Note: the PDK is modified. The flow below ran on ASAP7 with modified .lib files, in which the cells' delays, pin capacitances and power were randomly rescaled. The results are therefore not those of the original ASAP7. The other PDK files (.lef, .gds, wire RC) are unchanged.

--- src/rtl/cpu_pkg.sv ---
// Shared types and widths for the RV32I front end.
// Latency: n/a (declarations only).
// Backpressure: n/a.
package cpu_pkg;

   localparam int XLEN       = 32;
   localparam int OPCODE_W   = 7;
   localparam int FUN3_W     = 3;
   localparam int FUN7_W     = 7;
   localparam int INST_BYTES = 4;

   // REQ: nothing outstanding; WAIT: response will be kept; DROP: response will be discarded
   typedef enum logic [1:0] {
      S_REQ  = 2'd0,
      S_WAIT = 2'd1,
      S_DROP = 2'd2
   } fetch_state_t;

   typedef struct packed {
      logic [XLEN-1:0] pc;
      logic [XLEN-1:0] inst;
   } fetch_entry_t;

endpackage

--- src/rtl/fetch_queue.sv ---
// Small FIFO of fetched {pc, inst} entries with synchronous flush and occupancy output.
// Latency: a push is visible at the head the cycle after it is written.
// Backpressure: caller must not push when full; head holds while pop is low.
module fetch_queue
   import cpu_pkg::*;
#(
   parameter int DEPTH = 2
) (
   input  logic                          clk,
   input  logic                          rst,
   input  logic                          flush,
   input  logic                          push,
   input  fetch_entry_t                  push_entry,
   input  logic                          pop,
   output fetch_entry_t                  head,
   output logic [$clog2(DEPTH+1)-1:0]    count
);

   localparam int PW = $clog2(DEPTH);
   localparam int CW = $clog2(DEPTH+1);

   fetch_entry_t    mem [DEPTH];
   logic [PW-1:0]   rd_ptr;
   logic [PW-1:0]   wr_ptr;

   // Pointers and occupancy; flush empties the queue and wins over push/pop
   always_ff @(posedge clk or posedge rst) begin
      if (rst) begin
         rd_ptr <= '0;
         wr_ptr <= '0;
         count  <= '0;
      end else if (flush) begin
         rd_ptr <= '0;
         wr_ptr <= '0;
         count  <= '0;
      end else begin
         if (push) wr_ptr <= wr_ptr + PW'(1);
         if (pop)  rd_ptr <= rd_ptr + PW'(1);
         count <= count + CW'(push) - CW'(pop);
      end
   end

   // Entry storage, cleared on reset so the head reads zero out of reset
   always_ff @(posedge clk or posedge rst) begin
      if (rst) begin
         for (int i = 0; i < DEPTH; i++) mem[i] <= '0;
      end else if (push && !flush) begin
         mem[wr_ptr] <= push_entry;
      end
   end

   assign head = mem[rd_ptr];

endmodule

--- src/rtl/fetch_unit.sv ---
// Instruction fetch front end: PC, single-outstanding imem request, 2-entry queue to decode.
// Latency: grant in N, rvalid in N+k, inst_valid in N+k+1; one instruction per 2 cycles best case.
// Backpressure: no request while queue full; head stable while inst_ready low. Option: FETCH_MISALIGN_TRAP_EN.
module fetch_unit
   import cpu_pkg::*;
#(
   parameter logic [31:0] RESET_PC  = 32'h0000_0000,
   parameter int          BUF_DEPTH = 2
) (
   input  logic                  clk,
   input  logic                  rst,
   output logic                  imem_req,
   output logic [XLEN-1:0]       imem_addr,
   input  logic                  imem_gnt,
   input  logic                  imem_rvalid,
   input  logic [XLEN-1:0]       imem_rdata,
   input  logic                  redirect,
   input  logic [XLEN-1:0]       redirect_pc,
   output logic                  inst_valid,
   input  logic                  inst_ready,
   output logic [XLEN-1:0]       inst,
   output logic [XLEN-1:0]       inst_pc,
   output logic [OPCODE_W-1:0]   op,
   output logic [FUN3_W-1:0]     fun3,
   output logic [FUN7_W-1:0]     fun7
`ifdef FETCH_MISALIGN_TRAP_EN
   ,
   output logic                  misalign
`endif
);

   localparam int CW = $clog2(BUF_DEPTH+1);

   fetch_state_t    state, state_nxt;
   logic [XLEN-1:0] fetch_pc;
   logic [XLEN-1:0] req_pc;
   logic [XLEN-1:0] target_pc;
   logic            halted;
   logic            granted;
   logic            push;
   logic            pop;
   logic [CW-1:0]   count;
   fetch_entry_t    head;
   fetch_entry_t    push_entry;

`ifdef FETCH_MISALIGN_TRAP_EN
   assign target_pc = redirect_pc;
   assign halted    = misalign;

   // Sticky trap flag: any misaligned redirect stops fetching until reset
   always_ff @(posedge clk or posedge rst) begin
      if (rst)                                   misalign <= 1'b0;
      else if (redirect && redirect_pc[1:0] != 2'b00) misalign <= 1'b1;
   end
`else
   assign target_pc = redirect_pc & 32'hFFFF_FFFC;
   assign halted    = 1'b0;
`endif

   // Occupancy is sampled at request time so the response always has a free slot
   assign imem_req  = !rst && (state == S_REQ) && (count < CW'(BUF_DEPTH)) && !halted;
   assign imem_addr = fetch_pc;
   assign granted   = imem_req && imem_gnt;

   // A response arriving together with a redirect belongs to the old flow
   assign push = (state == S_WAIT) && imem_rvalid && !redirect;
   assign pop  = inst_valid && inst_ready && !redirect;

   assign push_entry = '{pc: req_pc, inst: imem_rdata};

   // State register
   always_ff @(posedge clk or posedge rst) begin
      if (rst) state <= S_REQ;
      else     state <= state_nxt;
   end

   // Next state; a redirect turns any request that would be kept into one that is dropped
   always_comb begin
      state_nxt = state;
      case (state)
         S_REQ:   if (granted)     state_nxt = S_WAIT;
         S_WAIT:  if (imem_rvalid) state_nxt = S_REQ;
         S_DROP:  if (imem_rvalid) state_nxt = S_REQ;
         default:                  state_nxt = S_REQ;
      endcase
      if (redirect && state_nxt == S_WAIT) state_nxt = S_DROP;
   end

   // Fetch PC advances on grant and remembers the granted address for the response
   always_ff @(posedge clk or posedge rst) begin
      if (rst) begin
         fetch_pc <= RESET_PC;
         req_pc   <= '0;
      end else begin
         if (redirect)     fetch_pc <= target_pc;
         else if (granted) fetch_pc <= fetch_pc + XLEN'(INST_BYTES);
         if (granted)      req_pc   <= fetch_pc;
      end
   end

   fetch_queue #(.DEPTH(BUF_DEPTH)) u_queue (
      .clk        (clk),
      .rst        (rst),
      .flush      (redirect),
      .push       (push),
      .push_entry (push_entry),
      .pop        (pop),
      .head       (head),
      .count      (count)
   );

   assign inst_valid = (count != '0);
   assign inst       = head.inst;
   assign inst_pc    = head.pc;
   assign op         = inst[6:0];
   assign fun3       = inst[14:12];
   assign fun7       = inst[31:25];

endmodule

--- config.mk ---
export PLATFORM = asap7
export DESIGN_NAME = fetch_unit
export DESIGN_NICKNAME = d
export VERILOG_FILES = /design/src/rtl/cpu_pkg.sv /design/src/rtl/fetch_queue.sv /design/src/rtl/fetch_unit.sv
export SDC_FILE = /design/constraint.sdc
export NUM_CORES = 1
export LEC_CHECK = 0
export ABC_AREA = 1
export ABC_CLOCK_PERIOD_IN_PS = 2140
export BUFFER_PORTS_ARGS = -buffer_cell BUFx2_ASAP7_75t_R
export CORE_ASPECT_RATIO = 2
export CORE_MARGIN = 1.2
export CORE_UTILIZATION = 55
export CORNER = TC
export CTS_BUF_LIST = BUFx16f_ASAP7_75t_R
export CTS_CLUSTER_SIZE = 28
export DETAILED_ROUTE_END_ITERATION = 8
export PLACE_DENSITY = 0.79
export SLEW_MARGIN = 20
export SYNTH_ARGS = -nofsm -noshare
export SYNTH_HDL_FRONTEND = slang
export SYNTH_SLANG_ARGS = --single-unit
export TC_NLDM_LIB_FILES = /design/modified/asap7sc7p5t_AO_RVT_TT_nldm_211120.lib /design/modified/asap7sc7p5t_INVBUF_RVT_TT_nldm_220122.lib /design/modified/asap7sc7p5t_OA_RVT_TT_nldm_211120.lib /design/modified/asap7sc7p5t_SIMPLE_RVT_TT_nldm_211120.lib /design/modified/asap7sc7p5t_SEQ_RVT_TT_nldm_220123.lib
--- constraint.sdc ---
# times in ps, capacitances in fF
create_clock -name clk -period 2140 [get_ports clk]
set_clock_uncertainty 15 [all_clocks]
set_input_delay 642 -clock clk [delete_from_list [all_inputs] [get_ports clk]]
set_output_delay 642 -clock clk [all_outputs]
set_load 2 [all_outputs]
--- asap7_excerpts/config.mk ---
# Excerpt of asap7/config.mk
# A value set with ?= is a default, which the design's own settings replace.
export DONT_USE_CELLS          = *x1p*_ASAP7* *xp*_ASAP7*
export DONT_USE_CELLS          += SDF* ICG*
export MIN_ROUTING_LAYER       ?= M2
export MIN_CLK_ROUTING_LAYER   ?= M4
export MAX_ROUTING_LAYER       ?= M7
--- asap7_excerpts/tech.lef ---
# Excerpt of asap7/lef/asap7_tech_1x_201209.lef
LAYER M1
  TYPE ROUTING ;
  DIRECTION VERTICAL ;
  PITCH 0.036 ;
  WIDTH 0.018 ;
END M1
LAYER M2
  TYPE ROUTING ;
  DIRECTION HORIZONTAL ;
  WIDTH 0.018 ;
  PITCH 0.045 0.036 ;
END M2
LAYER M3
  TYPE ROUTING ;
  DIRECTION VERTICAL ;
  PITCH 0.036 ;
  WIDTH 0.018 ;
END M3
LAYER M4
  TYPE ROUTING ;
  DIRECTION HORIZONTAL ;
  PITCH 0.048 ;
  WIDTH 0.024 ;
END M4
LAYER M5
  TYPE ROUTING ;
  DIRECTION VERTICAL ;
  PITCH 0.048 ;
  WIDTH 0.024 ;
END M5
LAYER M6
  TYPE ROUTING ;
  DIRECTION HORIZONTAL ;
  PITCH 0.064 ;
  WIDTH 0.032 ;
END M6
LAYER M7
  TYPE ROUTING ;
  DIRECTION VERTICAL ;
  PITCH 0.064 ;
  WIDTH 0.032 ;
  TYPE ROUTING ;
  DIRECTION VERTICAL ;
END M7
# Excerpt of asap7/lef/asap7sc7p5t_28_R_1x_220121a.lef
SITE asap7sc7p5t
  CLASS CORE ;
  SIZE 0.054 BY 0.270 ;
END asap7sc7p5t
--- asap7_excerpts/setRC.tcl ---
# Excerpt of asap7/setRC.tcl
# Resistance in kohm and capacitance in fF, per um of wire. Final timing uses extracted values instead.
set_layer_rc -layer M2 -resistance 4.62311E-02 -capacitance 1.84542E-01
set_layer_rc -layer M3 -resistance 3.63251E-02 -capacitance 1.53955E-01
set_layer_rc -layer M4 -resistance 2.03083E-02 -capacitance 1.89434E-01
set_layer_rc -layer M5 -resistance 1.93005E-02 -capacitance 1.71593E-01
set_layer_rc -layer M6 -resistance 1.18619E-02 -capacitance 1.76146E-01
set_layer_rc -layer M7 -resistance 1.25311E-02 -capacitance 1.47030E-01
set_wire_rc -signal -resistance 3.23151E-02 -capacitance 1.73323E-01
set_wire_rc -clock -resistance 5.13971E-02 -capacitance 1.44549E-01
--- asap7_excerpts/modified/cells.lib ---
/* modified .lib: these are not the original PDK's values */
/* Excerpt of the modified library that the flow read. It holds, for a selection of cell families,
   the type with the most total area after synthesis (run 1). Some cells of the worst setup path
   after layout (run 1) are included. Some of that path's arcs have their delay table, with only the
   index points near the path's slews and loads. The other tables are samples, cut to their first
   index points. Units and nominal conditions, the same in each file, are given once. Other cells,
   attributes and tables are omitted. */
/* /design/modified/asap7sc7p5t_AO_RVT_TT_nldm_211120.lib (modified) */
library (asap7sc7p5t_AO_RVT_TT_nldm_211120) {
  delay_model : table_lookup;
  capacitive_load_unit (1,ff);
  leakage_power_unit : "1pW";
  time_unit : "1ps";
  voltage_unit : "1V";
  input_threshold_pct_fall : 50;
  input_threshold_pct_rise : 50;
  nom_voltage : 0.7;
  output_threshold_pct_fall : 50;
  output_threshold_pct_rise : 50;
  slew_lower_threshold_pct_fall : 10;
  slew_lower_threshold_pct_rise : 10;
  slew_upper_threshold_pct_fall : 90;
  slew_upper_threshold_pct_rise : 90;
  lu_table_template (delay_template_7x7_x1) {
    variable_1 : input_net_transition;
    variable_2 : total_output_net_capacitance;
  }
  power_lut_template (power_template_7x7_x1) {
    variable_1 : input_transition_time;
    variable_2 : total_output_net_capacitance;
  }
  cell (AO21x1_ASAP7_75t_R) {
    area : 0.08748;
    leakage_power () {
      value : 82.5064;
    }
    pin (Y) {
      direction : output;
      function : "(A1 * A2) + (B)";
      timing () {
        related_pin : "A1";
        timing_sense : positive_unate;
        timing_type : combinational;
        cell_rise (delay_template_7x7_x1) {
          index_1 ("5, 10");
          index_2 ("0.72, 1.44");
          values ( \
            "20.1942, 24.1578", \
            "21.536, 25.4977" \
          );
        }
      }
      internal_power () {
        related_pin : "B";
        when : "(!A1 * !A2)";
        rise_power (power_template_7x7_x1) {
          index_1 ("5, 10");
          index_2 ("0.72, 1.44");
          values ( \
            "0.143522, 0.149279", \
            "0.137615, 0.143047" \
          );
        }
      }
    }
    pin (A1) {
      direction : input;
      capacitance : 0.589387;
      rise_capacitance : 0.589387;
      fall_capacitance : 0.580328;
    }
    pin (A2) {
      direction : input;
      capacitance : 0.604221;
      rise_capacitance : 0.604221;
      fall_capacitance : 0.603787;
    }
    pin (B) {
      direction : input;
      capacitance : 0.604981;
      rise_capacitance : 0.598381;
      fall_capacitance : 0.604981;
    }
  }
}
/* /design/modified/asap7sc7p5t_INVBUF_RVT_TT_nldm_220122.lib (modified) */
library (asap7sc7p5t_INVBUF_RVT_TT_nldm_211120) {
  lu_table_template (delay_template_7x7_x1) {
    variable_1 : input_net_transition;
    variable_2 : total_output_net_capacitance;
  }
  cell (BUFx2_ASAP7_75t_R) {
    area : 0.0729;
    leakage_power () {
      value : 106.412;
    }
    pin (Y) {
      direction : output;
      function : "A";
      timing () {
        related_pin : "A";
        timing_sense : positive_unate;
        timing_type : combinational;
        cell_rise (delay_template_7x7_x1) {
          index_1 ("10, 20");
          index_2 ("1.44, 2.88");
          values ( \
            "25.5666, 30.0015", \
            "29.9804, 34.4453" \
          );
        }
        cell_fall (delay_template_7x7_x1) {
          index_1 ("5, 10");
          index_2 ("2.88, 5.76, 11.52");
          values ( \
            "29.0489, 36.1537, 49.2192", \
            "31.3533, 38.4589, 51.5252" \
          );
        }
      }
    }
    pin (A) {
      direction : input;
      capacitance : 0.678534;
      rise_capacitance : 0.678534;
      fall_capacitance : 0.678472;
    }
  }
  cell (INVx1_ASAP7_75t_R) {
    area : 0.04374;
    leakage_power () {
      value : 31.2069;
    }
    pin (Y) {
      direction : output;
      function : "!A";
      timing () {
        related_pin : "A";
        timing_sense : negative_unate;
        timing_type : combinational;
        cell_rise (delay_template_7x7_x1) {
          index_1 ("5, 10");
          index_2 ("0.72, 1.44, 2.88");
          values ( \
            "7.66694, 10.9238, 17.2888", \
            "9.65629, 12.8936, 19.2173" \
          );
        }
      }
    }
    pin (A) {
      direction : input;
      capacitance : 0.675722;
      rise_capacitance : 0.675722;
      fall_capacitance : 0.675415;
    }
  }
  cell (INVx8_ASAP7_75t_R) {
    area : 0.1458;
    pin (Y) {
      direction : output;
      function : "!A";
      timing () {
        related_pin : "A";
        timing_sense : negative_unate;
        timing_type : combinational;
        cell_rise (delay_template_7x7_x1) {
          index_1 ("20, 40");
          index_2 ("46.08, 92.16");
          values ( \
            "36.5586, 62.4456", \
            "44.8497, 70.6181" \
          );
        }
      }
    }
    pin (A) {
      direction : input;
      capacitance : 5.02552;
      rise_capacitance : 5.02552;
      fall_capacitance : 5.02258;
    }
  }
}
/* /design/modified/asap7sc7p5t_OA_RVT_TT_nldm_211120.lib (modified) */
library (asap7sc7p5t_OA_RVT_TT_nldm_211120) {
  lu_table_template (delay_template_7x7_x1) {
    variable_1 : input_net_transition;
    variable_2 : total_output_net_capacitance;
  }
  cell (OAI21x1_ASAP7_75t_R) {
    area : 0.11664;
    leakage_power () {
      value : 140.085;
    }
    pin (Y) {
      direction : output;
      function : "(!A1 * !A2) + (!B)";
      timing () {
        related_pin : "A1";
        timing_sense : negative_unate;
        timing_type : combinational;
        cell_rise (delay_template_7x7_x1) {
          index_1 ("5, 10");
          index_2 ("0.72, 1.44");
          values ( \
            "12.7079, 16.2131", \
            "14.5738, 18.1142" \
          );
        }
      }
    }
    pin (A1) {
      direction : input;
      capacitance : 1.10128;
      rise_capacitance : 1.10128;
      fall_capacitance : 1.08608;
    }
    pin (A2) {
      direction : input;
      capacitance : 0.942972;
      rise_capacitance : 0.942972;
      fall_capacitance : 0.942898;
    }
    pin (B) {
      direction : input;
      capacitance : 1.23818;
      rise_capacitance : 1.23606;
      fall_capacitance : 1.23818;
    }
  }
}
/* /design/modified/asap7sc7p5t_SIMPLE_RVT_TT_nldm_211120.lib (modified) */
library (asap7sc7p5t_SIMPLE_RVT_TT_nldm_211120) {
  lu_table_template (delay_template_7x7_x1) {
    variable_1 : input_net_transition;
    variable_2 : total_output_net_capacitance;
  }
  power_lut_template (power_template_7x7_x1) {
    variable_1 : input_transition_time;
    variable_2 : total_output_net_capacitance;
  }
  cell (AND2x2_ASAP7_75t_R) {
    area : 0.08748;
    leakage_power () {
      value : 175.25;
    }
    pin (Y) {
      direction : output;
      function : "(A * B)";
      timing () {
        related_pin : "B";
        timing_sense : positive_unate;
        timing_type : combinational;
        cell_rise (delay_template_7x7_x1) {
          index_1 ("80, 160, 320");
          index_2 ("1.44, 2.88, 5.76");
          values ( \
            "30.5365, 33.6868, 39.1354", \
            "38.0678, 41.3914, 46.8755", \
            "47.1981, 50.985, 56.7395" \
          );
        }
      }
      internal_power () {
        related_pin : "B";
        rise_power (power_template_7x7_x1) {
          index_1 ("5, 10");
          index_2 ("1.44, 2.88");
          values ( \
            "0.203113, 0.212308", \
            "0.199189, 0.208284" \
          );
        }
      }
    }
    pin (A) {
      direction : input;
      capacitance : 0.623491;
      rise_capacitance : 0.623491;
      fall_capacitance : 0.606433;
    }
    pin (B) {
      direction : input;
      capacitance : 0.678955;
      rise_capacitance : 0.678572;
      fall_capacitance : 0.678955;
    }
  }
  cell (NAND2x1_ASAP7_75t_R) {
    area : 0.08748;
    leakage_power () {
      value : 51.0919;
    }
    pin (Y) {
      direction : output;
      function : "(!A) + (!B)";
      timing () {
        related_pin : "B";
        timing_sense : negative_unate;
        timing_type : combinational;
        cell_fall (delay_template_7x7_x1) {
          index_1 ("10, 20, 40");
          index_2 ("0.72, 1.44, 2.88");
          values ( \
            "7.57367, 9.55528, 13.4055", \
            "9.50069, 12.1912, 16.5035", \
            "12.0004, 15.7163, 21.5454" \
          );
        }
      }
    }
    pin (A) {
      direction : input;
      capacitance : 1.22783;
      rise_capacitance : 1.22783;
      fall_capacitance : 1.18292;
    }
    pin (B) {
      direction : input;
      capacitance : 1.22801;
      rise_capacitance : 1.22617;
      fall_capacitance : 1.22801;
    }
  }
  cell (NOR2x1_ASAP7_75t_R) {
    area : 0.08748;
    leakage_power () {
      value : 47.5964;
    }
    pin (Y) {
      direction : output;
      function : "(!A * !B)";
      timing () {
        related_pin : "A";
        timing_sense : negative_unate;
        timing_type : combinational;
        cell_rise (delay_template_7x7_x1) {
          index_1 ("5, 10, 20");
          index_2 ("0.72, 1.44, 2.88");
          values ( \
            "15.0987, 19.6631, 28.6548", \
            "17.5449, 22.1452, 31.1837", \
            "21.4286, 26.5476, 35.6346" \
          );
        }
      }
    }
    pin (A) {
      direction : input;
      capacitance : 1.0314;
      rise_capacitance : 0.992655;
      fall_capacitance : 1.0314;
    }
    pin (B) {
      direction : input;
      capacitance : 1.0477;
      rise_capacitance : 1.0477;
      fall_capacitance : 1.04515;
    }
  }
  cell (TIEHIx1_ASAP7_75t_R) {
    area : 0.04374;
    leakage_power () {
      value : 0.876833;
    }
    pin (H) {
      direction : output;
      function : "1";
    }
  }
  cell (XOR2x2_ASAP7_75t_R) {
    area : 0.16038;
    leakage_power () {
      value : 282.368;
    }
    pin (Y) {
      direction : output;
      function : "(A * !B) + (!A * B)";
      timing () {
        related_pin : "A";
        timing_sense : positive_unate;
        timing_type : combinational;
        when : "!B";
        cell_rise (delay_template_7x7_x1) {
          index_1 ("5, 10");
          index_2 ("1.44, 2.88, 5.76");
          values ( \
            "29.5646, 34.5786, 43.1718", \
            "31.1128, 36.1234, 44.7165" \
          );
        }
      }
    }
    pin (A) {
      direction : input;
      capacitance : 1.16946;
      rise_capacitance : 1.06572;
      fall_capacitance : 1.16946;
    }
    pin (B) {
      direction : input;
      capacitance : 1.23448;
      rise_capacitance : 1.23448;
      fall_capacitance : 1.22471;
    }
  }
}
/* /design/modified/asap7sc7p5t_SEQ_RVT_TT_nldm_220123.lib (modified) */
library (asap7sc7p5t_SEQ_RVT_TT_nldm_220123) {
  lu_table_template (delay_template_7x7) {
    variable_1 : input_net_transition;
    variable_2 : total_output_net_capacitance;
  }
  power_lut_template (passive_power_template_7x1) {
    variable_1 : input_transition_time;
  }
  cell (DFFASRHQNx1_ASAP7_75t_R) {
    area : 0.37908;
    leakage_power () {
      value : 288.555;
    }
    pin (QN) {
      direction : output;
      function : "IQN";
      timing () {
        related_pin : "CLK";
        timing_sense : non_unate;
        timing_type : rising_edge;
        cell_rise (delay_template_7x7) {
          index_1 ("5, 10, 20");
          index_2 ("0.72, 1.44, 2.88");
          values ( \
            "83.0833, 91.4856, 105.303", \
            "85.8773, 94.2769, 108.103", \
            "91.3131, 99.7406, 113.552" \
          );
        }
      }
    }
    pin (CLK) {
      direction : input;
      capacitance : 0.620285;
      rise_capacitance : 0.620285;
      fall_capacitance : 0.617869;
      internal_power () {
        when : "(!D * !RESETN * !SETN * !QN)";
        rise_power (passive_power_template_7x1) {
          index_1 ("5, 10, 20");
          values ( \
            "0.477955, 0.472753, 0.464018" \
          );
        }
      }
    }
    pin (D) {
      direction : input;
      capacitance : 0.75265;
      rise_capacitance : 0.75265;
      fall_capacitance : 0.748732;
    }
    pin (RESETN) {
      direction : input;
      capacitance : 0.991319;
      rise_capacitance : 0.991319;
      fall_capacitance : 0.988014;
    }
    pin (SETN) {
      direction : input;
      capacitance : 1.44646;
      rise_capacitance : 1.4435;
      fall_capacitance : 1.44646;
    }
    ff (IQN,IQNN) {
      clear : "!SETN";
      clocked_on : "CLK";
      next_state : "!D";
      preset : "!RESETN";
    }
  }
}
(results with the modified .lib)
# After elaboration in Yosys (flattened, before gate mapping)
# Index checks and enable logic that the tools add are counted.
[totals]
elab_cells = 59
register_bits = 198
mem_count = 0
rom_bits = 0
latch_bits = 0
input_bits = 70
output_inout_bits = 115
ram_bits = 0
[classes]
addsub = 5
shifts = 0
n_mul = 0
n_lt_le_gt_ge = 4
div_mod_pow = 0
eq_ne = 3
n_mux = 17
bitwise = 2
n_reduce_logical = 18
[op_table]
columns = ["op", "n"]
rows = [
  ["2-to-1 mux 64 bit", 4],
  ["bitwise mux 128 bit", 1],
  ["demux 64 bit (select 1 bit)", 1],
  ["2-to-1 mux 32 bit", 2],
  ["adder 32 x 3 -> 32 bit, second input constant", 1],
  ["logical AND 1 bit", 10],
  ["2-to-1 mux 2 bit", 4],
  ["nonzero test 2 bit", 4],
  ["== test 2 x 1 -> 1 bit, second input constant", 2],
  [">= comparator 2 bit, second input constant", 2],
  ["2-to-1 mux 1 bit", 4],
  ["inverter 1 -> 2 bit", 2],
  ["one-hot mux 2 bit (2 select lines)", 1],
  ["adder 1 bit, second input constant", 2],
  ["adder 2 x 1 -> 2 bit", 1],
  ["== test 2 bit, second input constant", 1],
  ["zero test 1 bit", 2],
  ["zero test 2 bit", 1],
  ["less-than comparator 2 x 1 -> 1 bit, second input constant", 1],
  ["less-than comparator 2 bit, second input constant", 1],
  ["OR reduction 2 bit", 1],
  ["subtractor 2 x 1 -> 2 bit", 1],
]

# Depth between registers and ports, before layout
# Gate-level depths: netlist (run 1).
[depth]
word_depth = 9
mapped_depth = 9
ltp_nobuf = 8

# Modules after synthesis
# A second synthesis (run 1) with hierarchy kept.
[hier_totals]
hier_cells = 1074
area_unflattened_um2 = 156.516
[modules_own_cells]
columns = ["module", "seq_area_each_um2", "area_per_inst_um2", "cells_per_inst", "instances"]
rows = [
  ["fetch_queue", 50.039, 100.325, 649, 1],
  ["fetch_unit", 23.503, 56.191, 425, 1],
]

# Worst setup path after synthesis (run 1)
# Ideal clock, no wire load.
[synth_path]
path_type = "input-to-output"
start = "input port rst"
end = "output port imem_req"
arrival_time_ps = 1015.3
path_buffers = 0
path_slack_ps = 467.7
cell_stages = 4
t_required_ps = 1483.0
path_cell_list = "INVx3 AND2x2 NAND2x1 INVx1"
[synth_via]
elab_chain_len = 3
[synth_lines]
columns = ["item", "line_no", "rtl"]
rows = [
  ["start: declaration", "fetch_unit.sv:11", "input logic rst,"],
  ["zero test 1 bit (no source line)", "n/a", ""],
  ["logical AND 1 bit (2 in series)", "fetch_unit.sv:61", "assign imem_req = !rst && (state == S_REQ) && (count < CW'(BUF_DEPTH)) && !halted;"],
  ["end: declaration", "fetch_unit.sv:12", "output logic imem_req,"],
]
# No other way between the ends.

# Worst setup path after layout (run 1)
# Ends and elaborated chain as after synthesis.

# Cells and area after synthesis (run 1), for the excerpt's cell types
[synth_cells_by_type]
columns = ["cell_type", "n", "total_area_um2"]
rows = [
  ["DFFASRHQNx1", 190, 72.025],
  ["AND2x2", 170, 14.872],
  ["AO21x1", 164, 14.347],
  ["NOR2x1", 131, 11.460],
  ["OAI21x1", 39, 4.549],
  ["BUFx2", 50, 3.645],
  ["INVx1", 52, 2.274],
  ["NAND2x1", 24, 2.100],
  ["XOR2x2", 12, 1.925],
  ["TIEHIx1", 1, 0.044],
  ["types not in the excerpt (17)", 169, 19.173],
  ["all cells", 1002, 146.412],
]

# Slew, load and delay along the final worst setup path (run 1)
# With extracted wires. A load is pins plus wire; the timer also models wire resistance, so a delay can differ from the table's value at that load.
[layout_path_start]
path_type = "input-to-output"
port_arrival_ps = 642.0
[layout_arcs]
columns = ["cell_type", "pins", "edges", "input_wire_delay_ps", "input_slew_ps", "fanout", "output_load_fF", "cell_delay_ps", "t_out_ps"]
rows = [
  ["BUFx2", "A -> Y", "fall -> fall", 0.1, 0.2, 1, 5.11, 32.1, 674.2],
  ["INVx8", "A -> Y", "fall -> rise", 0.4, 30.6, 65, 73.16, 45.5, 720.1],
  ["AND2x2", "B -> Y", "rise -> rise", 24.6, 130.1, 2, 2.65, 37.9, 782.7],
  ["NAND2x1", "B -> Y", "rise -> fall", 0.2, 16.9, 1, 0.74, 9.0, 791.8],
  ["INVx1", "A -> Y", "fall -> rise", 0.1, 9.8, 1, 0.85, 10.1, 802.0],
  ["BUFx2", "A -> Y", "rise -> rise", 0.1, 11.9, 1, 2.17, 28.5, 830.6],
]
[layout_path_end]
arrival_time_ps = 830.9
t_required_ps = 1483.0
path_slack_ps = 652.1

(results with the modified .lib)
==> results of run 1 <==
## power by group
part           switching (W)  leakage [nW]  internal, W  total, W
sequential         0.0000172          34.8     0.000227  0.000244
clock              0.0000530          7.56    0.0000790  0.000132
combinational      0.0000702          64.7    0.0000865  0.000157
total               0.000140           107     0.000392  0.000533
## cells in the mapped netlist
master / number
INVx1: 52
DFFASRHQNx1: 190
OAI22x1: 1
INVx3: 1
BUFx3: 10
AOI22x1: 27
OA21x2: 1
NAND3x1: 3
BUFx2: 50
NOR2x2: 1
BUFx4f: 1
BUFx12f: 1
NOR3x1: 1
NAND2x1: 24
INVx2: 22
BUFx6f: 14
NOR2x1: 131
AND3x1: 15
AOI21x1: 65
AO21x1: 164
AND2x2: 170
XOR2x2: 12
AND4x1: 4
OAI21x1: 39
AND3x4: 1
TIEHIx1: 1
TIELOx1: 1
## cell usage in the layout (no fill, tap or decap)
cell type / n
AOI22x1: 27
BUFx2: 178
AND2x2: 170
BUFx6f: 4
NAND2x1: 24
AND4x1: 4
AND3x1: 15
BUFx3: 5
NAND3x1: 3
XOR2x2: 12
NOR3x1: 1
INVx2: 26
DFFASRHQNx1: 190
INVx6: 3
OAI22x1: 1
INVx5: 1
INVx4: 3
INVx8: 1
INVx1: 51
OAI21x1: 39
AOI21x1: 65
NOR2x2: 1
BUFx16f: 17
OA21x2: 1
AND3x4: 1
NOR2x1: 131
BUFx12f: 2
INVx3: 4
TIEHIx1: 190
AO21x1: 164
TIELOx1: 4
BUFx24: 4
## logic make-up after synthesis
kind of cell,after synthesis
other,2
and+or+nand+nor,350
AOI/OAI and AO/OA,297
xor gates and xnor gates,12
buffers and inverters,151
DFF,190
## state kept, by name, summed over array words and instances (netlist names)
signal / count
imem_addr: 30
state: 2
req_pc: 30
u_queue.mem: 124
u_queue.rd_ptr: 1
u_queue.count: 2
u_queue.wr_ptr: 1
## worst max-delay path by stage
stage	from	end
2_1_floorplan	rst	imem_req
3_3_place_gp	rst	imem_req
3_5_place_dp	rst	imem_req
4_1_cts	rst	imem_req
5_1_grt	rst	imem_req
6_report	rst	imem_req
## worst register-to-register path, stage delays in order, from the launching register on
cell and delay [ps]:
DFFASRHQNx1 110, INVx2 28, AND3x1 36, AND3x1 25
BUFx3 107, BUFx6f 115, NOR2x1 86, AO21x1 39
## layer usage
layer	part of all wire, %	GRT usage (%)	up-vias
M3	51	20.7	560
M2	36	22.0	5258
M7	0	0	-
M6	0	0	0
M4	9.4	3.13	76
M5	3.1	2.94	0
M1	-	-	3678
## layout make-up
| cell class | count | share of cell area [%] |
|---|---|---|
| timing repair buffer | 193 | 9.26 |
| inverter | 75 | 2.14 |
| sequential | 190 | 41.0 |
| multi-input combinational | 659 | 36.3 |
| clock inverter | 14 | 0.647 |
| clock buffer | 17 | 3.10 |
| tap | 168 | 2.79 |
| tie | 194 | 4.83 |
## through the flow
step                std cells  utilization, %  power, W  worst slack, ps
floorplan                1194               -  0.000369              468
global placement         1473            64.3  0.000404              658
detailed placement       1473            64.3  0.000405              660
CTS                      1504            66.8  0.000534              660
global route             1510            67.7  0.000546              645
finish                   1510            67.7  0.000533              652
==> key figures, run 1 <==
Critical path
  – Setup crit start kind: input pin
  – Delay of the slowest cell on the worst path: 46 ps
  – Critical path arrival: 831 ps
  – Worst endpoint required time: 1483 ps
  – Worst path top cell family by delay: buffers and inverters
  – Worst path bufs/invs: 4
  – Crit-path max FO: 65
  – Stages on the worst setup path: 6
  – Most used cell, CP: BUFx2
  – FF-to-FF End: u_queue.mem[123]$_DFFE_PP0P_
  – Crit path max-delay cell type: INVx8
  – Crit Path Category: in -> out
  – RR Startpoint: state[0]$_DFF_PP0_
  – Crit-path cells: BUFx2 -> INVx8 -> AND2x2 -> NAND2x1 -> INVx1 -> BUFx2
  – Flop2flop setup slack: 1567 ps
  – Kind of end point of the critical path: output port
  – R2R cell count: 7

Clock network
  – Post-CTS Setup Inserts: 0
  – Cts hold-fix bufs: 0
  – Clock buffer depth: 2
  – Clk pin slew, worst setup/hold paths: 20 ps
  – CTS root buffer: BUFx16f
  – Clock latency on the worst-skew pair: 94 ps
  – CTS H-tree lvls: 4
  – Clock sink total: 190
  – CTS Buf Count: 17
  – TritonCTS clock tree: done
  – Post-CTS Resized: 0

Global route
  – First-pass GRT wire length: 4560 um
  – Grt total ovfl: 0
  – GRT Util Overall: 9.95%
  – Vias in the first global route: 8853
  – Largest net degree at the start of global routing: 87

Synth
  – Synth top area share: 49.2%
  – Register bit total from synthesis: 190
  – Synth warn: 1
  – Simple-gate portion of the synthesized area: 21.3%
  – Library cells used by synthesis: 27
  – Compound-gate portion of the synthesized area: 20.9%
  – Largest family of logic cells by synthesized area: simple AND/OR/NAND/NOR gates
  – Fraction of the mapped netlist area in adder cells: 0%
  – Avg Cell Area, Syn: 0.146 um2
  – Seq/Total Area, Yosys: 49.2%
  – Cell taking the most area after synthesis: DFFASRHQNx1
  – Netlist Area Pre-Place: 146 um2
  – XOR/XNOR share of the synthesized area: 1.31%
  – Area contributors post-synth: DFFASRHQNx1 49%, AND2x2 10%, AO21x1 9.8%
  – Post-Synthesis Cells: 1002

Placed design
  – Placement Cell Area: 167 um2
  – Hpwl dp: 2030 um
  – Final estimated routing congestion in global placement: 0.543
  – Port Buffers: 178

Status
  – Outcome: complete, no violations

Drt
  – WL M2: 1020 um
  – Vias: 9572
  – Antenna-violating nets left: 0
  – WL M4: 267 um
  – Number of DRC markers in iteration 0: 146
  – Final WL: 2840 um
  – # DRC: 0
  – DR pass1 iterations: 3
  – Avg Vias per Cell: 6.34
  – M3 WL: 1460 um
  – Detailed-route wire length per cell: 1.88 um

Layout
  – Seq. cell area: 72.0 um2
  – Final net count: 1400
  – Area growth from synthesis to layout: 20.0%
  – Share of layout cells above drive strength 1: 32.3%
  – Ant diodes: 0
  – Fill cells: 1423
  – Final instance area: 176 um2
  – Multi-input gate area: 63.7 um2

Timing
  – Fin crit period: 1488 ps
  – RSZ-0062 raised after global routing: no
  – Final hold violations: 0
  – # setup viols final: 0
  – Least-Margin Pin Slew: 221 ps
  – Slew HR: 31.1%
  – Fmax: 0.672 GHz
  – Setup_tns: 0 ps
  – WHS: 84.7 ps
  – Max Slew Vio Count: 0
  – Final period util: 69.5%

Floorplan
  – Die Area: 355 um2
  – Core area: 260 um2
  – Die width: 13.9 um
  – Row count: 84
  – Die Ht: 25.5 um
  – Io pins: 185
  – Initial cell density of the core: 56.4%

Min path
  – Hold Crit Depth: 2
  – Worst Hold Class: reg -> reg
  – Worst hold start: req_pc[29]$_DFFE_PP0P_
  – Hold Path Sink: u_queue.mem[61]$_DFFE_PP0P_

Job
  – Max_cap viols: 0

Power and ir drop
  – Leakage: 107 nW
  – PD cells: 3030 nW/um2
  – Peak VDD IR: 0.861 mV
Note: power is estimated with default switching activity, not from simulation.
==> run 2: changes to the inputs <==
- ABC_CLOCK_PERIOD_IN_PS: 2140 -> 1439
- clock period: 2140 -> 1439 ps (I/O delays scaled with it)
(results with the modified .lib)
==> run 2 against run 1 <==
Register-to-register slack lost 670 ps. First-iteration DRC count increased by 47%. Routed wire length rose by 0.53%. Via count is 0.78% higher. Hold slack lost 0.43 ps. Utilization about the same. Largest power group unchanged. Critical path type unchanged. Sequential power grew 49%. Largest cell class unchanged.
==> key figures, run 2 (synthesized netlist as in run 1, its figures left out) <==
Min path
  – Hold Crit Depth: 2 (unchanged)
  – Worst Hold Class: reg -> reg

Global route
  – GRT Util Overall: 10.1% (+0.13 points)
  – Largest net degree at the start of global routing: 95 (+9.2%)
  – Grt total ovfl: 0 (unchanged)
  – Vias in the first global route: 9039 (+2.1%)
  – First-pass GRT wire length: 4610 um (+1.1%)

Layout
  – Area growth from synthesis to layout: 20.1% (about the same)
  – Ant diodes: 0 (unchanged)
  – Commonest cells after routing, fill and taps aside: 190 x DFFASRHQNx1, 190 x TIEHIx1, 178 x BUFx2
  – Share of layout cells above drive strength 1: 31.9% (-0.35 points)
  – Max FFs per register: 124 (unchanged)
  – Final net count: 1402 (+0.14%)
  – Final core utilization: 67.7% (about the same)
  – Most flops, register: u_queue.mem

Drt
  – Detailed-route wire length per cell: 1.89 um (+0.40%)
  – Vias: 9647 (+0.78%)
  – Number of DRC markers in iteration 0: 215 (+47%)
  – Avg Vias per Cell: 6.38 (+0.65%)
  – Final WL: 2850 um (+0.53%)
  – Antenna-violating nets left: 0 (unchanged)
  – DR pass1 iterations: 4 (+1)
  – # DRC: 0 (unchanged)

Clock network
  – CTS root buffer: BUFx16f
  – Clock sink total: 190 (unchanged)
  – Clock buffer depth: 2 (unchanged)
  – Post-CTS Setup Inserts: 0 (unchanged)
  – CTS Buf Count: 17 (unchanged)
  – CTS H-tree lvls: 4 (unchanged)
  – TritonCTS clock tree: done
  – Post-CTS Resized: 0 (unchanged)
  – Clock latency on the worst-skew pair: 97 ps (+3 ps)
  – Clk pin slew, worst setup/hold paths: 19 ps (about the same)
  – Cts hold-fix bufs: 0 (unchanged)

Timing
  – Least-Margin Pin Slew: 211 ps (-9.04 ps)
  – Fmax: 0.965 GHz
  – # setup viols final: 0 (unchanged)
  – Slew HR: 33.9% (+2.8 points)
  – Final hold violations: 0 (unchanged)
  – Fin crit period: 1036 ps
  – Max Slew Vio Count: 0 (unchanged)
  – Setup_tns: 0 ps (unchanged)
  – RSZ-0062 raised after global routing: no
  – Final period util: 72.0%

Critical path
  – Worst path top cell family by delay: buffers and inverters
  – Crit-path cells: BUFx2 -> INVx8 -> AND2x2 -> NAND2x1 -> INVx1 -> BUFx2
  – Worst path bufs/invs: 4 (unchanged)
  – Crit Path Category: in -> out
  – Setup crit start kind: input pin
  – Worst endpoint required time: 992 ps (-491 ps)
  – Most used cell, CP: BUFx2
  – Crit-path max FO: 43 (-34%)
  – R2R cell count: 6 (-1)
  – Stages on the worst setup path: 6 (unchanged)
  – Crit path max-delay cell type: INVx8
  – Kind of end point of the critical path: output port
  – Critical path arrival: 589 ps (-242 ps)
  – Delay of the slowest cell on the worst path: 38 ps (-8 ps)

Floorplan
  – Initial cell density of the core: 56.4% (unchanged)
  – Row count: 84 (unchanged)
  – Die Ht: 25.5 um (unchanged)
  – Core area: 260 um2 (unchanged)
  – Die width: 13.9 um (unchanged)
  – Io pins: 185 (unchanged)
  – Die Area: 355 um2 (unchanged)

Power and ir drop
  – Peak VDD IR: 1.61 mV (+87%)
  – Leakage: 108 nW (+0.88%)
  – PD cells: 4480 nW/um2 (+48%)

Status
  – Outcome: complete, no violations

Placed design
  – Port Buffers: 178 (unchanged)
  – Hpwl dp: 2030 um (+0.16%)
  – Final estimated routing congestion in global placement: 0.540 (-0.55%)

Job
  – Max_cap viols: 0 (unchanged)
==> run 2: metal layers <==
metal  vias to the layer above  routed length (um)  share of wire, %  track usage (%)
M2                        5321                1030                36             22.3
M5                           2                  78               2.7             2.78
M6                           0                   0                 0                0
M3                         570                1470                51             20.9
M1                        3682                   -                 -                -
M4                          72                 281               9.9             3.41
M7                           -                   0                 0                0
==> run 2: metrics by stage <==
stage          hold WS, ps  std cells  total power [W]  setup WS [ps]  instance area [um2]
6_report              84.2       1512         0.000788            403                  176
3_3_place_gp          88.4       1473         0.000601            402                  167
3_5_place_dp          89.1       1475         0.000604            401                  167
5_1_grt               90.5       1512         0.000808            394                  176
4_1_cts               82.5       1506         0.000790            400                  174
2_1_floorplan         85.0       1194         0.000549            187                  155
==> run 2: layout make-up <==
type,count,area [um2]
Sequential cell,190,72.0
Tie cell,194,8.49
Clock inverter,14,0.904
Tap cell,168,4.90
Inverter,75,3.75
Fill cell,1441,83.9
Multi-Input combinational cell,659,63.7
Clock buffer,17,5.45
Timing Repair Buffer,195,16.5
==> run 2: final timing paths <==
path	startpoint	end	slack, ps
hold / removal	req_pc[8]$_DFFE_PP0P_	u_queue.mem[40]$_DFFE_PP0P_	84
hold reg to reg	req_pc[8]$_DFFE_PP0P_	u_queue.mem[40]$_DFFE_PP0P_	84
setup reg to reg	state[0]$_DFF_PP0_	u_queue.mem[60]$_DFFE_PP0P_	899
max in group asynchronous	rst	u_queue.mem[102]$_DFFE_PP0P_	743
min in group asynchronous	rst	u_queue.mem[83]$_DFFE_PP0P_	330
setup / recovery	rst	imem_req	403
==> run 2: where the power goes <==
group	internal (W)	switching (W)
clock	0.000116	0.0000751
sequential	0.000338	0.0000254
combinational	0.000129	0.000105
total	0.000582	0.000205
==> run 2: tightest hold or removal path: cells and delay by family, from the launching register on <==
| kind | cells | cell delay [ps] |
|---|---|---|
| buffers and inverters | 1 | 17 |
| flip-flops | 1 | 88 |
| AO/OA/AOI/OAI | 1 | 29 |
==> run 3: changes to the inputs <==
- ABC_AREA: 1 -> 0
- ABC_CLOCK_PERIOD_IN_PS: 1439 -> 929
- CORE_UTILIZATION: 55 -> 52
- clock period: 1439 -> 929 ps (I/O delays scaled with it)
(results with the modified .lib)
==> run 3 against run 2 <==
Clock-buffer cell count unchanged. Critical path type is now reg -> out. Largest cell class unchanged. Design area decreased by 2.4%. Die area is 2.6% higher.
==> key figures, run 3 <==
Status
  – Outcome: complete, no violations

Layout
  – Final core utilization: 63.3% (-4.4 points)
  – Fill cells: 1449 (+0.56%)
  – Area growth from synthesis to layout: 20.3%
  – Max FFs per register: 124 (unchanged)
  – Final net count: 1373 (-2.1%)
  – Commonest cells after routing, fill and taps aside: 190 x DFFASRHQNx1, 190 x TIEHIx1, 189 x OA21x2
  – Final Non-Filler Cells: 1486 (-1.7%)
  – Most flops, register: u_queue.mem
  – Share of layout cells above drive strength 1: 41.2% (+9.3 points)
  – Ant diodes: 0 (unchanged)

Min path
  – Worst Hold Class: reg -> reg

Clock network
  – Post-CTS Resized: 0 (unchanged)
  – Clk pin slew, worst setup/hold paths: 20 ps (about the same)
  – CTS Buf Count: 17 (unchanged)
  – Post-CTS Setup Inserts: 0 (unchanged)
  – Clock sink total: 190 (unchanged)
  – Cts hold-fix bufs: 0 (unchanged)
  – CTS root buffer: BUFx16f
  – Clock latency on the worst-skew pair: 96 ps (about the same)
  – CTS H-tree lvls: 4 (unchanged)
  – Clock buffer depth: 2 (unchanged)
  – TritonCTS clock tree: done

Global route
  – Largest net degree at the start of global routing: 93 (-2.1%)
  – Vias in the first global route: 8996 (-0.48%)
  – Grt total ovfl: 0 (unchanged)
  – First-pass GRT wire length: 4380 um (-5.0%)
  – GRT Util Overall: 9.22% (-0.86 points)

Floorplan
  – Die Area: 364 um2 (+2.6%)
  – Die Ht: 25.8 um (+1.4%)
  – Die width: 14.1 um (+1.2%)
  – Row count: 86 (+2.4%)
  – Io pins: 185 (unchanged)
  – Core area: 271 um2 (+4.3%)
  – Initial cell density of the core: 52.7% (-3.7 points)

Placed design
  – Final estimated routing congestion in global placement: 0.552 (+2.1%)
  – Hpwl dp: 1940 um (-4.6%)
  – Port Buffers: 178 (unchanged)
  – Setup WS pre-CTS: 172 ps (-229 ps)
  – Dpl cells: 1454 (-1.4%)

Synth
  – Top FF cell, synth: DFFASRHQNx1
  – Avg Cell Area, Syn: 0.146 um2 (-0.21%)
  – Synth top cells by count: 190 x DFFASRHQNx1, 189 x OA21x2, 159 x NAND2x1
  – Cell with the most instances after synthesis: DFFASRHQNx1
  – Cell taking the most area after synthesis: DFFASRHQNx1
  – Seq/Total Area, Yosys: 50.5% (+1.3 points)
  – Netlist Area Pre-Place: 143 um2 (-2.6%)
  – Synth warn: 1 (unchanged)
  – Area contributors post-synth: DFFASRHQNx1 51%, OA21x2 14%, NAND2x1 9.8%
  – Synth top area share: 50.5% (+1.3 points)
  – Post-Synthesis Cells: 978 (-2.4%)
  – Async SR Flop Fraction: 100% (unchanged)
  – Register bit total from synthesis: 190 (unchanged)
  – Library cells used by synthesis: 30 (+11%)

Power and ir drop
  – PD cells: 6650 nW/um2 (+48%)
  – Leakage: 113 nW (+4.2%)
  – Peak VDD IR: 2.58 mV (+60%)

Timing
  – RSZ-0062 raised after global routing: no
  – Fin crit period: 735 ps
  – WHS: 79.8 ps (-4.38 ps)
  – Final period util: 79.1%
  – Final hold violations: 0 (unchanged)
  – Max Slew Vio Count: 0 (unchanged)
  – Worst setup margin: 194 ps (-209 ps)
  – Fmax: 1.36 GHz
  – Slew HR: 23.6% (-10 points)
  – Setup_tns: 0 ps (unchanged)
  – # setup viols final: 0 (unchanged)
  – Least-Margin Pin Slew: 244 ps (+32.9 ps)

Critical path
  – Worst Setup EP: inst[0]
  – Delay of the slowest cell on the worst path: 112 ps (+74 ps)
  – Worst path bufs/invs: 2 (-2)
  – Worst endpoint required time: 635 ps (-357 ps)
  – RR Startpoint: imem_addr[2]$_DFFE_PP0P_
  – Critical path arrival: 441 ps (-148 ps)
  – Stages on the worst setup path: 4 (-2)
  – Setup crit start kind: flip-flop
  – Crit path max-delay cell type: DFFASRHQNx1
  – Crit-path cells: BUFx6f -> NAND2x1 -> OA21x2 -> BUFx2
  – Flop2flop setup slack: 282 ps (-617 ps)
  – R2R cell count: 5 (-1)
  – Crit-path max FO: 92 (+110%)
  – Kind of end point of the critical path: output port
  – Crit Path Category: reg -> out
  – Worst path top cell family by delay: buffers and inverters
  – FF-to-FF End: imem_addr[27]$_DFFE_PP0P_
  – Crit. Startpoint: u_queue.rd_ptr$_DFFE_PP0P_

Job
  – Max_cap viols: 0 (unchanged)

Drt
  – WL M2: 921 um (-10%)
  – Avg Vias per Cell: 6.33 (-0.72%)
  – Antenna-violating nets left: 0 (unchanged)
  – Detailed-route wire length per cell: 1.81 um (-4.3%)
  – # DRC: 0 (unchanged)
  – M3 WL: 1410 um (-3.7%)
  – Final WL: 2680 um (-5.9%)
  – DR pass1 iterations: 4 (unchanged)
  – Number of DRC markers in iteration 0: 212 (-1.4%)
  – Vias: 9413 (-2.4%)
  – WL M4: 278 um (-1.1%)
[run 3: cell types whose count changed after synthesis, moves of 23 or more]
| cell | before | now |
|---|---|---|
| AO21x1 | 164 | 28 |
| AOI22x1 | 27 | 0 |
| OR2x2 | 0 | 39 |
| AOI21x1 | 65 | 31 |
| OA21x2 | 1 | 189 |
| BUFx2 | 50 | 76 |
| OAI21x1 | 39 | 5 |
| AND2x2 | 170 | 59 |
| NOR2x1 | 131 | 3 |
| INVx1 | 52 | 98 |
| XNOR2x2 | 0 | 23 |
| NAND2x1 | 24 | 159 |
[run 3: metrics by stage]
step                      instance area, um2  total power, W
after floorplan                          151        0.000782
after global placement                   164        0.000852
after detailed placement                 165        0.000856
after CTS                                171         0.00115
after global routing                     172         0.00117
final                                    172         0.00114
[run 3: final cells by class]
cell class	count	area, um2	area share (%)
inverters	99	4.45	2.59
multi-input cells	606	60.1	35.0
clock inverters	13	0.875	0.510
flip-flops and latches	190	72.0	42.0
repair buffers	195	15.2	8.84
clock buffers	17	5.45	3.18
well taps	172	5.02	2.92
tie cells	194	8.49	4.95
[run 3: logic make-up (layout without fill, tap and decap cells)]
logic type	Yosys count	count (layout)	share of synthesized area (%)
compound gates	260	260	19.0
xor+xnor	26	26	2.95
buf+inv	180	324	7.32
flops	190	190	50.5
other cells	2	194	0.0613
simple gates	320	320	20.1
[run 3: routing by layer]
layer,vias to the layer above,share of wire [%],GRT usage (%)
M7,-,0,0
M1,3585,-,-
M6,0,0,0
M5,0,2.6,2.54
M2,5268,34,19.2
M4,63,10,3.54
M3,497,53,19.8
[run 3: worst min-delay path by stage]
stage / from / end / slack, ps / depth (start not counted)
floorplan: u_queue.mem[100]$_DFFE_PP0P_ / u_queue.mem[100]$_DFFE_PP0P_ / 79 / 1
global placement: u_queue.mem[107]$_DFFE_PP0P_ / u_queue.mem[107]$_DFFE_PP0P_ / 81 / 1
detailed placement: u_queue.mem[124]$_DFFE_PP0P_ / u_queue.mem[124]$_DFFE_PP0P_ / 82 / 1
CTS: u_queue.mem[124]$_DFFE_PP0P_ / u_queue.mem[124]$_DFFE_PP0P_ / 81 / 1
global route: u_queue.mem[107]$_DFFE_PP0P_ / u_queue.mem[107]$_DFFE_PP0P_ / 83 / 1
finish: u_queue.mem[101]$_DFFE_PP0P_ / u_queue.mem[101]$_DFFE_PP0P_ / 80 / 1
[run 3: worst reg2reg max path, stage delays in order, from the launching register on]
cell	delay [ps]
DFFASRHQNx1	153
OR4x1	104
OR4x1	137
OR4x1	121
OR4x1	77
AO31x2	31
[run 3: power breakdown]
part | leakage [nW] | switching [W] | internal, W | total (W)
registers | 32.8 | 0.0000507 | 0.000475 | 0.000525
logic | 72.4 | 0.000122 | 0.000198 | 0.000319
clock network | 7.31 | 0.000117 | 0.000179 | 0.000296
total | 113 | 0.000289 | 0.000852 | 0.00114
